### src/rtl/bpsk_tx_scheduler_if.sv
// bpsk_tx_scheduler_if: two-requester packet handshake into the BPSK transmit scheduler
interface bpsk_tx_scheduler_if #(parameter int PACKET_SIZE = 16);
  logic req0_valid, req0_ready, req1_valid, req1_ready;
  logic [PACKET_SIZE-1:0] req0_data, req1_data;
  modport master(output req0_valid, req0_data, req1_valid, req1_data, input req0_ready, req1_ready);
  modport slave(input req0_valid, req0_data, req1_valid, req1_data, output req0_ready, req1_ready);
endinterface

### src/rtl/bpsk_tx_scheduler.sv
// bpsk_tx_scheduler: round-robin arbiter framing packets as preamble + sync + payload, one bit per symbol
module bpsk_tx_scheduler #(
  parameter int PACKET_SIZE = 16,
  parameter int SYMBOL_CYCLES = 64,
  parameter int PREAMBLE_BITS = 8,
  parameter logic [7:0] SYNC_WORD = 8'hD3,
  parameter int GAP_SYMBOLS = 2
) (
  input  logic clock,
  input  logic reset,
  bpsk_tx_scheduler_if.slave rq,
  output logic tx_bit,
  output logic tx_active,
  output logic symbol_strobe,
  output logic phase_reset,
  output logic tx_src,
  output logic tx_done
);
  localparam int SW = SYMBOL_CYCLES > 1 ? $clog2(SYMBOL_CYCLES) : 1;
  localparam int M1 = PREAMBLE_BITS > 8 ? PREAMBLE_BITS : 8;
  localparam int M2 = PACKET_SIZE > M1 ? PACKET_SIZE : M1;
  localparam int MB = GAP_SYMBOLS > M2 ? GAP_SYMBOLS : M2;
  localparam int BW = $clog2(MB);
  typedef enum logic [2:0] {IDLE, PREAMBLE, SYNC, PAYLOAD, GAP} state_t;
  state_t state, state_nx;
  logic [SW-1:0] sym_cnt;
  logic [BW-1:0] bit_idx, bit_idx_nx, last_idx;
  logic [PACKET_SIZE-1:0] sh, sh_nx;
  logic rr_ptr, grant, accept, sym_end, last, bit_nx;
  always_comb begin
    grant = rq.req0_valid & rq.req1_valid ? rr_ptr : rq.req1_valid;
    accept = state == IDLE & (rq.req0_valid | rq.req1_valid);
    sym_end = sym_cnt == SW'(SYMBOL_CYCLES - 1);
    last_idx = state == PREAMBLE ? BW'(PREAMBLE_BITS - 1) :
               state == SYNC ? BW'(7) :
               state == PAYLOAD ? BW'(PACKET_SIZE - 1) : BW'(GAP_SYMBOLS - 1);
    last = sym_end & bit_idx == last_idx;
  end
  always_ff @(posedge clock) begin
    if (reset) begin
      state <= IDLE;
      rr_ptr <= 1'b0;
      sym_cnt <= '0;
      bit_idx <= '0;
      sh <= '0;
      tx_bit <= 1'b0;
      tx_src <= 1'b0;
    end else begin
      state <= state_nx;
      sym_cnt <= state == IDLE || sym_end ? '0 : sym_cnt + 1'b1;
      bit_idx <= bit_idx_nx;
      sh <= sh_nx;
      tx_bit <= bit_nx;
      if (accept) begin
        rr_ptr <= ~grant;
        tx_src <= grant;
      end
    end
  end
  always_comb begin
    state_nx = state;
    case (state)
      IDLE:     if (accept) state_nx = PREAMBLE;
      PREAMBLE: if (last) state_nx = SYNC;
      SYNC:     if (last) state_nx = PAYLOAD;
      PAYLOAD:  if (last) state_nx = GAP_SYMBOLS > 0 ? GAP : IDLE;
      default:  if (last) state_nx = IDLE;
    endcase
    bit_idx_nx = state_nx != state ? '0 : sym_end ? bit_idx + 1'b1 : bit_idx;
    sh_nx = accept ? (grant ? rq.req1_data : rq.req0_data) :
            state == PAYLOAD && sym_end ? sh << 1 : sh;
    bit_nx = state_nx == PREAMBLE ? ~bit_idx_nx[0] :
             state_nx == SYNC ? SYNC_WORD[~bit_idx_nx[2:0]] :
             state_nx == PAYLOAD ? sh_nx[PACKET_SIZE-1] : 1'b0;
  end
  always_comb begin
    tx_active = state == PREAMBLE || state == SYNC || state == PAYLOAD;
    symbol_strobe = tx_active & sym_end;
    phase_reset = state == PREAMBLE && sym_cnt == '0 && bit_idx == '0;
    tx_done = state == PAYLOAD && last;
    rq.req0_ready = accept & ~grant;
    rq.req1_ready = accept & grant;
  end
endmodule

### src/flat_wrapper.sv
// flat-port wrapper written by rule: the top's interface ports become plain ports
module bpsk_tx_scheduler_flat 
#(
  parameter int PACKET_SIZE = 16,
  parameter int SYMBOL_CYCLES = 64,
  parameter int PREAMBLE_BITS = 8,
  parameter logic [7:0] SYNC_WORD = 8'hD3,
  parameter int GAP_SYMBOLS = 2
)
  (clock, reset, tx_bit, tx_active, symbol_strobe, phase_reset, tx_src, tx_done, rq_req0_valid, rq_req0_data, rq_req1_valid, rq_req1_data, rq_req0_ready, rq_req1_ready);
  bpsk_tx_scheduler_if #(.PACKET_SIZE(PACKET_SIZE)) rq_i ();
  input  logic clock;
  input  logic reset;
  output logic tx_bit;
  output logic tx_active;
  output logic symbol_strobe;
  output logic phase_reset;
  output logic tx_src;
  output logic tx_done;
  input wire logic [$bits(rq_i.req0_valid)-1:0] rq_req0_valid;
  input wire logic [$bits(rq_i.req0_data)-1:0] rq_req0_data;
  input wire logic [$bits(rq_i.req1_valid)-1:0] rq_req1_valid;
  input wire logic [$bits(rq_i.req1_data)-1:0] rq_req1_data;
  output wire logic [$bits(rq_i.req0_ready)-1:0] rq_req0_ready;
  output wire logic [$bits(rq_i.req1_ready)-1:0] rq_req1_ready;
  assign rq_i.req0_valid = rq_req0_valid;
  assign rq_i.req0_data = rq_req0_data;
  assign rq_i.req1_valid = rq_req1_valid;
  assign rq_i.req1_data = rq_req1_data;
  assign rq_req0_ready = rq_i.req0_ready;
  assign rq_req1_ready = rq_i.req1_ready;
  bpsk_tx_scheduler #(.PACKET_SIZE(PACKET_SIZE), .SYMBOL_CYCLES(SYMBOL_CYCLES), .PREAMBLE_BITS(PREAMBLE_BITS), .SYNC_WORD(SYNC_WORD), .GAP_SYMBOLS(GAP_SYMBOLS)) u_core (.clock(clock), .reset(reset), .rq(rq_i), .tx_bit(tx_bit), .tx_active(tx_active), .symbol_strobe(symbol_strobe), .phase_reset(phase_reset), .tx_src(tx_src), .tx_done(tx_done));
endmodule
### config.mk
export PLATFORM = asap7
export DESIGN_NAME = bpsk_tx_scheduler_flat
export DESIGN_NICKNAME = d
export VERILOG_FILES = /design/src/rtl/bpsk_tx_scheduler_if.sv /design/src/rtl/bpsk_tx_scheduler.sv /design/src/flat_wrapper.sv
export SDC_FILE = /design/constraint.sdc
export NUM_CORES = 1
export LEC_CHECK = 0
export BUFFER_PORTS_ARGS = -buffer_cell BUFx2_ASAP7_75t_R
export CORE_MARGIN = 1
export CORE_UTILIZATION = 51
export CORNER = BC
export CTS_CLUSTER_DIAMETER = 5
export CTS_CLUSTER_SIZE = 25
export DETAILED_ROUTE_END_ITERATION = 7
export GPL_ROUTABILITY_DRIVEN = 0
export PLACE_DENSITY = 0.78
export SYNTH_ARGS = -nofsm -noshare
export SYNTH_HDL_FRONTEND = slang
export SYNTH_SLANG_ARGS = --single-unit
### constraint.sdc
# times in ps, capacitances in fF
create_clock -name clock -period 220 [get_ports clock]
set_input_delay 22 -clock clock [delete_from_list [all_inputs] [get_ports clock]]
set_output_delay 22 -clock clock [all_outputs]
set_load 2 [all_outputs]
==> impl_metrics.tcl, run 1 <==
set metrics [dict create \
    drc 0 \
    cts_inserted_buffers 5 \
    dpl.hpwl_um 442 \
    die-area_um2 91.9 \
    num_rows 27 \
    maxCapViolCount 0 \
    ys_seq_elements 32 \
    num_antenna_cells 0 \
    wl_m3_um 305 \
    power_density_nw_per_um2 15600 \
    end_kind "primary output" \
    yosys-top-cells-count "32 x DFFHQNx1, 22 x AO21x1, 21 x INVx1" \
    ant_nets 0 \
    critPathSlowestCell "DFFHQNx1" \
    cpMostUsedCell "BUFx3" \
    hold_depth 3 \
    numClockSinks 32 \
    coreArea_um2 54.7 \
    maxSlewHeadroom 0.771 \
    path_cells "BUFx3 -> NOR3x1 -> AND3x1 -> BUFx3 -> NAND2x1 -> NOR2x1 -> BUFx3" \
    synth_area_leaders "DFFHQNx1 32%, AO221x1 7.5%, AOI22x1 7.0%" \
    synth.most_common_cell "DFFHQNx1" \
    async_flop_share 0 \
    die_h_um 9.58 \
    nFillCells 276 \
    clkTransAtPathRegs_ps 27 \
    synth_nets 261 \
    yosysWarnings 1 \
    fin_crit_sh 1.04 \
    leakage_nw 24.9 \
    synth-main-ff-cell "DFFHQNx1" \
    regToRegStartpoint "u_core.bit_idx[1]" \
    dp_slack_ps 4.79 \
    synth_top_area_frac 0.318 \
    rr_worst_depth 9 \
    finClkSkew_ps 3.87 \
    cts_tree "built" \
    clk_path_buf_depth 2 \
    worstHoldStart "rq_req0_data[0]" \
    first_global_vias 2290 \
    htree_levels 2 \
    syn_area_um2 29.3 \
    setup-tns-final_ps -14.9 \
    io_pins 44 \
    die_w_um 9.58 \
    wl_m2_um 229 \
    nNetsFinal 337 \
    violations "negative setup slack" \
    startpoint "u_core.sym_cnt[0]" \
    fin_ws_ps -8.83 \
    area_growth_pct 29.3 \
    drt_pre_antenna_iters 3 \
    yosysSeqAreaShare 0.318 \
    clk_latency_ps 39 \
    syn_avg_cell_area_um2 0.130 \
    overflow 0 \
    hold_violations 0 \
    grt_max_degree 19 \
    fin_crit_ps 229 \
    drv_slew 0 \
    worst_pin_slew_ps 73.2 \
    clock.fmax_ghz 4.37 \
    synth_cells 225 \
    hold_path.class "primary input to flip-flop" \
    wl_per_cell_um 1.81 \
    ys_types 39 \
    drive_gt1_frac 0.477 \
    start_util 0.536 \
    arrival_ps 207 \
    num_vias 2503 \
    track_usage 0.0836 \
    portBuffers 43 \
    wl_um 646 \
    cp_data_required_time_ps 198 \
    rsz0062_at_grt "true" \
    hold_ws_ps 6.53 \
    grt_pass1_wl_um 972 \
    crit_path_max_fanout 8 \
    setup_viol 2 \
    status "complete, but fails checks" \
    route.m4.wl_um 64 \
    root_buffer "BUFx2" \
    initialDrtViolationCount 66 \
    synth_area_leader_cell "DFFHQNx1" \
    via_per_inst 7.03 \
    start_kind "flip-flop" \
    peakVddDrop_uv 4720 \
    max_stage_delay_ps 42 \
    worstSetupPathType "flip-flop to primary output" \
]
## layer usage
layer,vias to the layer above,GRT usage,share of wire
M1,969,-,-
M2,1331,0.188,0.35
M3,161,0.155,0.47
M4,42,0.0269,0.099
M5,0,0.0405,0.073
M6,0,0,0
M7,-,0,0
## flip-flops by register name (all words and copies together) (netlist names)
| name | cells |
|---|---|
| u_core.rr_ptr | 1 |
| u_core.sym_cnt | 6 |
| u_core.bit_idx | 4 |
| u_core.state | 3 |
| u_core.sh | 16 |
| u_core.tx_bit | 1 |
| u_core.tx_src | 1 |
## power breakdown
group / switching [mW] / internal [mW] / leakage (nW)
Combinational: 0.0635 / 0.0766 / 18.7
Sequential: 0.00795 / 0.237 / 5.20
Clock: 0.0839 / 0.124 / 0.951
## final timing paths
path	end	slack [ps]
setup / recovery	tx_done	-9
hold / removal	u_core.sh[0]	7
setup reg to reg	u_core.tx_bit	-6
hold reg to reg	u_core.sh[0]	48
## through the flow
| stage | instances | power, mW | instance area [um2] | util |
|---|---|---|---|---|
| 2_1_floorplan | 225 | 0.345 | 29.3 | - |
| 3_3_place_gp | 326 | 0.367 | 34.1 | 0.622 |
| 3_5_place_dp | 326 | 0.368 | 34.1 | 0.622 |
| 4_1_cts | 344 | 0.579 | 36.8 | 0.672 |
| 5_1_grt | 356 | 0.606 | 37.9 | 0.693 |
| 6_report | 356 | 0.592 | 37.9 | 0.693 |
## cells by family (layout without fill, tap and decap cells)
group,Yosys count,after routing,share of synthesized area
flip-flops,32,32,0.318
XOR/XNOR,3,3,0.0164
AO/OA/AOI/OAI,75,75,0.326
buffers and inverters,48,125,0.117
AND/OR/NAND/NOR,67,67,0.222
## layout by cell type (no fill, tap or decap), types with 2 or more instances in the layout
| master | n |
|---|---|
| INVx2 | 8 |
| BUFx3 | 41 |
| OR5x1 | 2 |
| AO221x1 | 15 |
| AND4x1 | 6 |
| OR3x2 | 2 |
| AOI22x1 | 14 |
| NOR2x1 | 5 |
| AND3x1 | 13 |
| OR3x1 | 3 |
| AO21x1 | 22 |
| NAND2x1 | 9 |
| BUFx6f | 4 |
| OA211x2 | 4 |
| XNOR2x2 | 2 |
| BUFx12f | 2 |
| AO211x2 | 2 |
| AOI21x1 | 2 |
| BUFx2 | 46 |
| DFFHQNx1 | 32 |
| AND2x2 | 15 |
| NOR3x1 | 3 |
| OAI21x1 | 3 |
| AOI221x1 | 3 |
| INVx1 | 21 |
| AO22x1 | 2 |
| OA21x2 | 5 |
## final cells by class
cell class	instances	area, um2	share of cell area
clock inverter	1	0.0729	0.00192
timing repair buffer	88	7.68	0.203
inverter	29	1.39	0.0365
multi-input combinational	145	16.9	0.444
clock buffer	7	1.04	0.0273
sequential	32	9.33	0.246
tap	54	1.57	0.0415
## what timing repair did
item                                    CTS  global route
hold endpoints to repair                  0             0
pin swaps                                 7             5
endpoints found under the setup margin    3             3
resized for setup                         9             3
hold buffers                              0             0
setup buffers                            10            12
## critical path: cells and delay by family (launching register included)
kind,cells,cell delay [ps]
buf+inv,3,58
flops,1,42
simple gates,4,66
Power figures use the tool's default switching activity.
==> run 2: changes to the inputs <==
--- a/config.mk
+++ b/config.mk
@@ -6,14 +6,14 @@
 export NUM_CORES = 1
 export LEC_CHECK = 0
 export BUFFER_PORTS_ARGS = -buffer_cell BUFx2_ASAP7_75t_R
+export CAP_MARGIN = 20
 export CORE_MARGIN = 1
-export CORE_UTILIZATION = 51
+export CORE_UTILIZATION = 38
 export CORNER = BC
 export CTS_CLUSTER_DIAMETER = 5
 export CTS_CLUSTER_SIZE = 25
 export DETAILED_ROUTE_END_ITERATION = 7
 export GPL_ROUTABILITY_DRIVEN = 0
-export PLACE_DENSITY = 0.78
 export SYNTH_ARGS = -nofsm -noshare
 export SYNTH_HDL_FRONTEND = slang
 export SYNTH_SLANG_ARGS = --single-unit
==> run 2 against run 1 <==
Net effect: final cell count shrank 2.2%; clock power shrank 36%; the flow still finishes with violations (negative setup slack); power shrank 16%.
==> impl_metrics.tcl, run 2 (synthesis gave the netlist of run 1 again) <==
set metrics [dict create \
    maxCapViolCount 0 \
    root_buffer "BUFx2" \
    path_cells "AND2x4 -> AO32x1 -> AO221x2 -> NAND2x1 -> NOR2x1 -> BUFx3" \
    wl_per_cell_um 1.73 \
    power_switching_uw 144 \
    pwr-share-comb 0.240 \
    p_clk_frac 0.269 \
    cts_tree "built" \
    maxSlewHeadroom 0.774 \
    layout_common_cells "47 x BUFx2, 31 x DFFHQNx1, 25 x BUFx3, 22 x AO21x1, 21 x INVx1" \
    cp_top_family "compound AO/OA/AOI/OAI gates" \
    worstSetupPathType "flip-flop to primary output" \
    track_usage 0.0642 \
    drt_pre_antenna_iters 4 \
    fin_crit_ps 224 \
    io_pins 44 \
    hold_violations 0 \
    peakVddDrop_uv 2880 \
    drc 0 \
    power_density_nw_per_um2 13900 \
    final_util 0.471 \
    start_kind "flip-flop" \
    leakage_nw 22.4 \
    first_global_vias 2180 \
    finClkSkew_ps 2.97 \
    arrival_ps 202 \
    drive_gt1_frac 0.444 \
    regMostFlops "u_core.sh" \
    setup_viol 2 \
    status "complete, but fails checks" \
    ant_nets 0 \
    hold_path.class "primary input to flip-flop" \
    cp_data_required_time_ps 198 \
    p_sw_frac 0.291 \
    nNetsFinal 319 \
    start_util 0.388 \
    area_growth_pct 21.3 \
    portBuffers 43 \
    via_per_inst 6.52 \
    initialDrtViolationCount 72 \
    crit_buf_inv 1 \
    overflow 0 \
    die_w_um 10.8 \
    grt_pass1_wl_um 946 \
    setup-tns-final_ps -5.39 \
    multi_input_area_um2 16.6 \
    gr-usage-m4 0.0225 \
    die_h_um 10.8 \
    m3_usage 0.134 \
    top_regs "u_core.sh (16), u_core.sym_cnt (6), u_core.bit_idx (4)" \
    dpl.hpwl_um 453 \
    numClockSinks 32 \
    max_stage_delay_ps 51 \
    cts_inserted_buffers 5 \
    clk_latency_ps 37 \
    p_int_uw 352 \
    drv_slew 0 \
    crit_path_max_fanout 5 \
    clk_path_buf_depth 2 \
    die-area_um2 116 \
    htree_levels 2 \
    num_vias 2269 \
    layout_commonest_cell "BUFx2" \
    nFillCells 399 \
    clkTransAtPathRegs_ps 24 \
    holdBufCountCts 0 \
    largest_register_ffs 16 \
    worst_pin_slew_ps 72.4 \
    grt_max_degree 19 \
    seqPwrFrac 0.491 \
    register_area_um2 9.35 \
    num_antenna_cells 0 \
    violations "negative setup slack" \
    clock.fmax_ghz 4.46 \
    p_total_uw 496 \
    end_kind "primary output" \
    num_rows 32 \
    coreArea_um2 75.6 \
    critPathSlowestCell "DFFHQNx1" \
    use_m2 0.139 \
    busiest_layer "M2" \
    rsz0062_at_grt "true" \
    wl_um 601 \
    fin_crit_sh 1.02 \
    fin_ws_ps -4.41 \
]
-- run 2: changes by cell type in the layout (fill, tap and decap cells not counted), sizes merged --
cell  previous run  this run
BUF             95        77
-- run 2: repair_timing --
action                                  in CTS  in global routing
resized for setup                            3                  1
endpoints found under the setup margin       3                  4
setup buffers                                3                  1
pin swaps                                    1                  0
-- run 2: tightest hold or removal path: stages --
cell,delay (ps)
BUFx2,11
AOI22x1,6
AO221x1,16
INVx1,5
-- run 2: worst paths after layout --
path,from,end,slack (ps),cells after the start
worst min register to register,u_core.sh[0],u_core.sh[0],46,2
worst max register to register,u_core.state[2],u_core.tx_bit,3,7
worst max-delay path,u_core.state[1],tx_done,-4,6
worst min-delay path,rq_req1_data[6],u_core.sh[6],9,4
-- run 2: cell type report --
type | instances | share of cell area
Clock buffer | 7 | 0.0168
Clock inverter | 1 | 0.00205
Inverter | 29 | 0.0389
Multi-Input combinational cell | 145 | 0.467
Sequential cell | 32 | 0.263
Tap cell | 64 | 0.0524
Timing Repair Buffer | 70 | 0.160
-- run 2: layer usage --
layer  vias up  wire length, um  part of all wire
M1         933                -                 -
M7           -                0                 0
M3         121              289              0.48
M5           0               19             0.032
M4          33               55             0.092
M6           0                0                 0
M2        1182              237              0.39
-- run 2: metrics by stage --
stage | setup slack (ps) | area (um2) | hold slack (ps) | cells
2_1_floorplan | 0.157 | 29.3 | 37.6 | 225
3_3_place_gp | 11.2 | 34.5 | 45.1 | 336
3_5_place_dp | 8.94 | 34.5 | 45.3 | 336
6_report | -4.41 | 35.6 | 9.12 | 348
4_1_cts | -5.03 | 35.5 | 8.37 | 347
5_1_grt | -10.5 | 35.6 | 8.34 | 348
-- run 2: power groups by stage --
stage	Combinational, mW	Clock, mW	Sequential (mW)
2_1_floorplan	0.0936	0	0.251
3_3_place_gp	0.116	0	0.252
3_5_place_dp	0.116	0	0.253
4_1_cts	0.118	0.135	0.244
5_1_grt	0.125	0.141	0.244
6_report	0.119	0.133	0.244
==> run 3: changes to the inputs <==
--- a/config.mk
+++ b/config.mk
@@ -14,6 +14,7 @@
 export CTS_CLUSTER_SIZE = 25
 export DETAILED_ROUTE_END_ITERATION = 7
 export GPL_ROUTABILITY_DRIVEN = 0
+export MAX_ROUTING_LAYER = M5
 export SYNTH_ARGS = -nofsm -noshare
 export SYNTH_HDL_FRONTEND = slang
 export SYNTH_SLANG_ARGS = --single-unit
==> run 3 against run 2 <==
Net effect: the flow still finishes with violations (negative setup slack); routed wire length is 1.5% higher; core utilization is 0.37 points higher; sequential share of layout area is 0.16 points lower; global-route usage is 2.2 points higher; non-clock buffer count is 2 higher; worst setup slack better by 0.98 ps.
==> impl_metrics.tcl, run 3 (synthesis gave the netlist of run 1 again) <==
set metrics [dict create \
    status "complete, but fails checks" \
    violations "negative setup slack" \
    portBuffers 43 \
    p_sw_frac 0.283 \
    numClockSinks 32 \
    drc 0 \
    rr_worst_depth 7 \
    cp_data_required_time_ps 198 \
    htree_levels 2 \
    cp_top_family "flip-flops" \
    fin_crit_sh 1.02 \
    nFillCells 416 \
    register_area_um2 9.36 \
    grt_max_degree 19 \
    crit_buf_inv 3 \
    startpoint "u_core.state[2]" \
    layout_commonest_cell "BUFx2" \
    first_global_vias 2255 \
    cts_tree "built" \
    hold_path.class "primary input to flip-flop" \
    nNetsFinal 321 \
    root_buffer "BUFx2" \
    layout_common_cells "48 x BUFx2, 30 x DFFHQNx1, 27 x BUFx3, 22 x AO21x1, 21 x INVx1" \
    die_h_um 10.8 \
    p_clk_frac 0.291 \
    path_cells "BUFx3 -> BUFx3 -> AO31x2 -> AO221x2 -> NAND2x1 -> NOR2x1 -> BUFx3" \
    maxCapViolCount 0 \
    seqPwrFrac 0.479 \
    setup-tns-final_ps -5.19 \
    power_switching_uw 144 \
    top_regs "u_core.sh (16), u_core.sym_cnt (6), u_core.bit_idx (4)" \
    max_stage_delay_ps 52 \
    via_per_inst 6.59 \
    wl_m2_um 234 \
    track_usage 0.0867 \
    grt_pass1_wl_um 988 \
    postPlaceCellArea_um2 34.5 \
    holdBufCountCts 0 \
    p_total_uw 510 \
    area_growth_pct 22.3 \
    wl_um 610 \
    multi_input_area_um2 16.7 \
    fin_crit_ps 223 \
    die_w_um 10.8 \
    coreArea_um2 75.6 \
    dpl.hpwl_um 458 \
    peakVddDrop_uv 3720 \
    die-area_um2 116 \
    worstSetupPathType "flip-flop to primary output" \
    num_antenna_cells 0 \
    end_kind "primary output" \
    ant_nets 0 \
    wl_per_cell_um 1.74 \
    worst_pin_slew_ps 70.3 \
    worstHoldStart "rq_req1_data[6]" \
    critPathSlowestCell "DFFHQNx2" \
    final_area_um2 35.9 \
    start_kind "flip-flop" \
    drt_pre_antenna_iters 4 \
    num_rows 32 \
    rsz0062_at_grt "true" \
    hold_depth 4 \
    cp.depth 7 \
    route.m4.wl_um 54 \
    hold_ws_ps 8.79 \
    overflow 0 \
    clock.fmax_ghz 4.48 \
    regToRegStartpoint "u_core.state[2]" \
    io_pins 44 \
    p_int_uw 365 \
    cpMostUsedCell "BUFx3" \
    num_vias 2308 \
    fin_ws_ps -3.43 \
    cts_inserted_buffers 5 \
    regMostFlops "u_core.sh" \
    maxSlewHeadroom 0.780 \
    initialDrtViolationCount 61 \
    start_util 0.388 \
    arrival_ps 201 \
    setup_viol 2 \
    crit_path_max_fanout 5 \
    power_density_nw_per_um2 14200 \
    drv_slew 0 \
    clk_path_buf_depth 2 \
    leakage_nw 22.9 \
    drive_gt1_frac 0.455 \
    pwr-share-comb 0.231 \
    clk_latency_ps 39 \
    finClkSkew_ps 4.69 \
    clkTransAtPathRegs_ps 23 \
    largest_register_ffs 16 \
    wl_m3_um 293 \
    hold_violations 0 \
]
[run 3: cell count changes in the layout (fill, tap and decap cells not counted), sizes merged]
cell / previous run / this run
BUF: 77 / 79
[run 3: worst reg2reg max path: stages, from the launching register on]
cell	delay, ps
DFFHQNx2	51
BUFx3	18
AND5x1	35
AO221x2	24
BUFx3	17
AO211x2	23
AND4x1	23
AO211x2	18
[run 3: stage by stage]
step	worst slack, ps	util	instances
3_3_place_gp	11.4	0.456	336
3_5_place_dp	9.89	0.456	336
5_1_grt	-9.93	0.475	350
6_report	-3.43	0.475	350
4_1_cts	-4.93	0.472	349
2_1_floorplan	0.157	-	225
[run 3: path summary, 6_finish.rpt]
kind	to	slack [ps]
worst min-delay path	u_core.sh[6]	9
worst max register to register	u_core.tx_bit	3
worst max-delay path	tx_done	-3
worst min register to register	u_core.sh[0]	46
[run 3: layout make-up]
type | count | area share
multi-input cells | 145 | 0.464
repair buffers | 72 | 0.163
flip-flops and latches | 32 | 0.261
clock buffers | 7 | 0.0187
inverters | 29 | 0.0386
clock inverters | 1 | 0.00203
well taps | 64 | 0.0520
[run 3: routing by layer]
metal	track usage	vias up	part of all wire
M1	-	937	-
M2	0.145	1228	0.38
M3	0.137	112	0.48
M4	0.0228	31	0.089
M5	0.0193	0	0.044
M6	-	0	0
M7	-	-	0
[run 3: timing repair]
item,CTS,global route
endpoints found under the setup margin,3,3
resized for setup,3,3
setup buffers,5,1
pin swaps,5,4
gates cloned,0,0
[run 3: power by group through the flow]
stage               sequential, mW  clock, mW  combinational (mW)
floorplan                    0.251          0              0.0936
global placement             0.252          0               0.116
detailed placement           0.252          0               0.116
CTS                          0.244      0.149               0.118
global route                 0.245      0.156               0.124
finish                       0.244      0.148               0.118
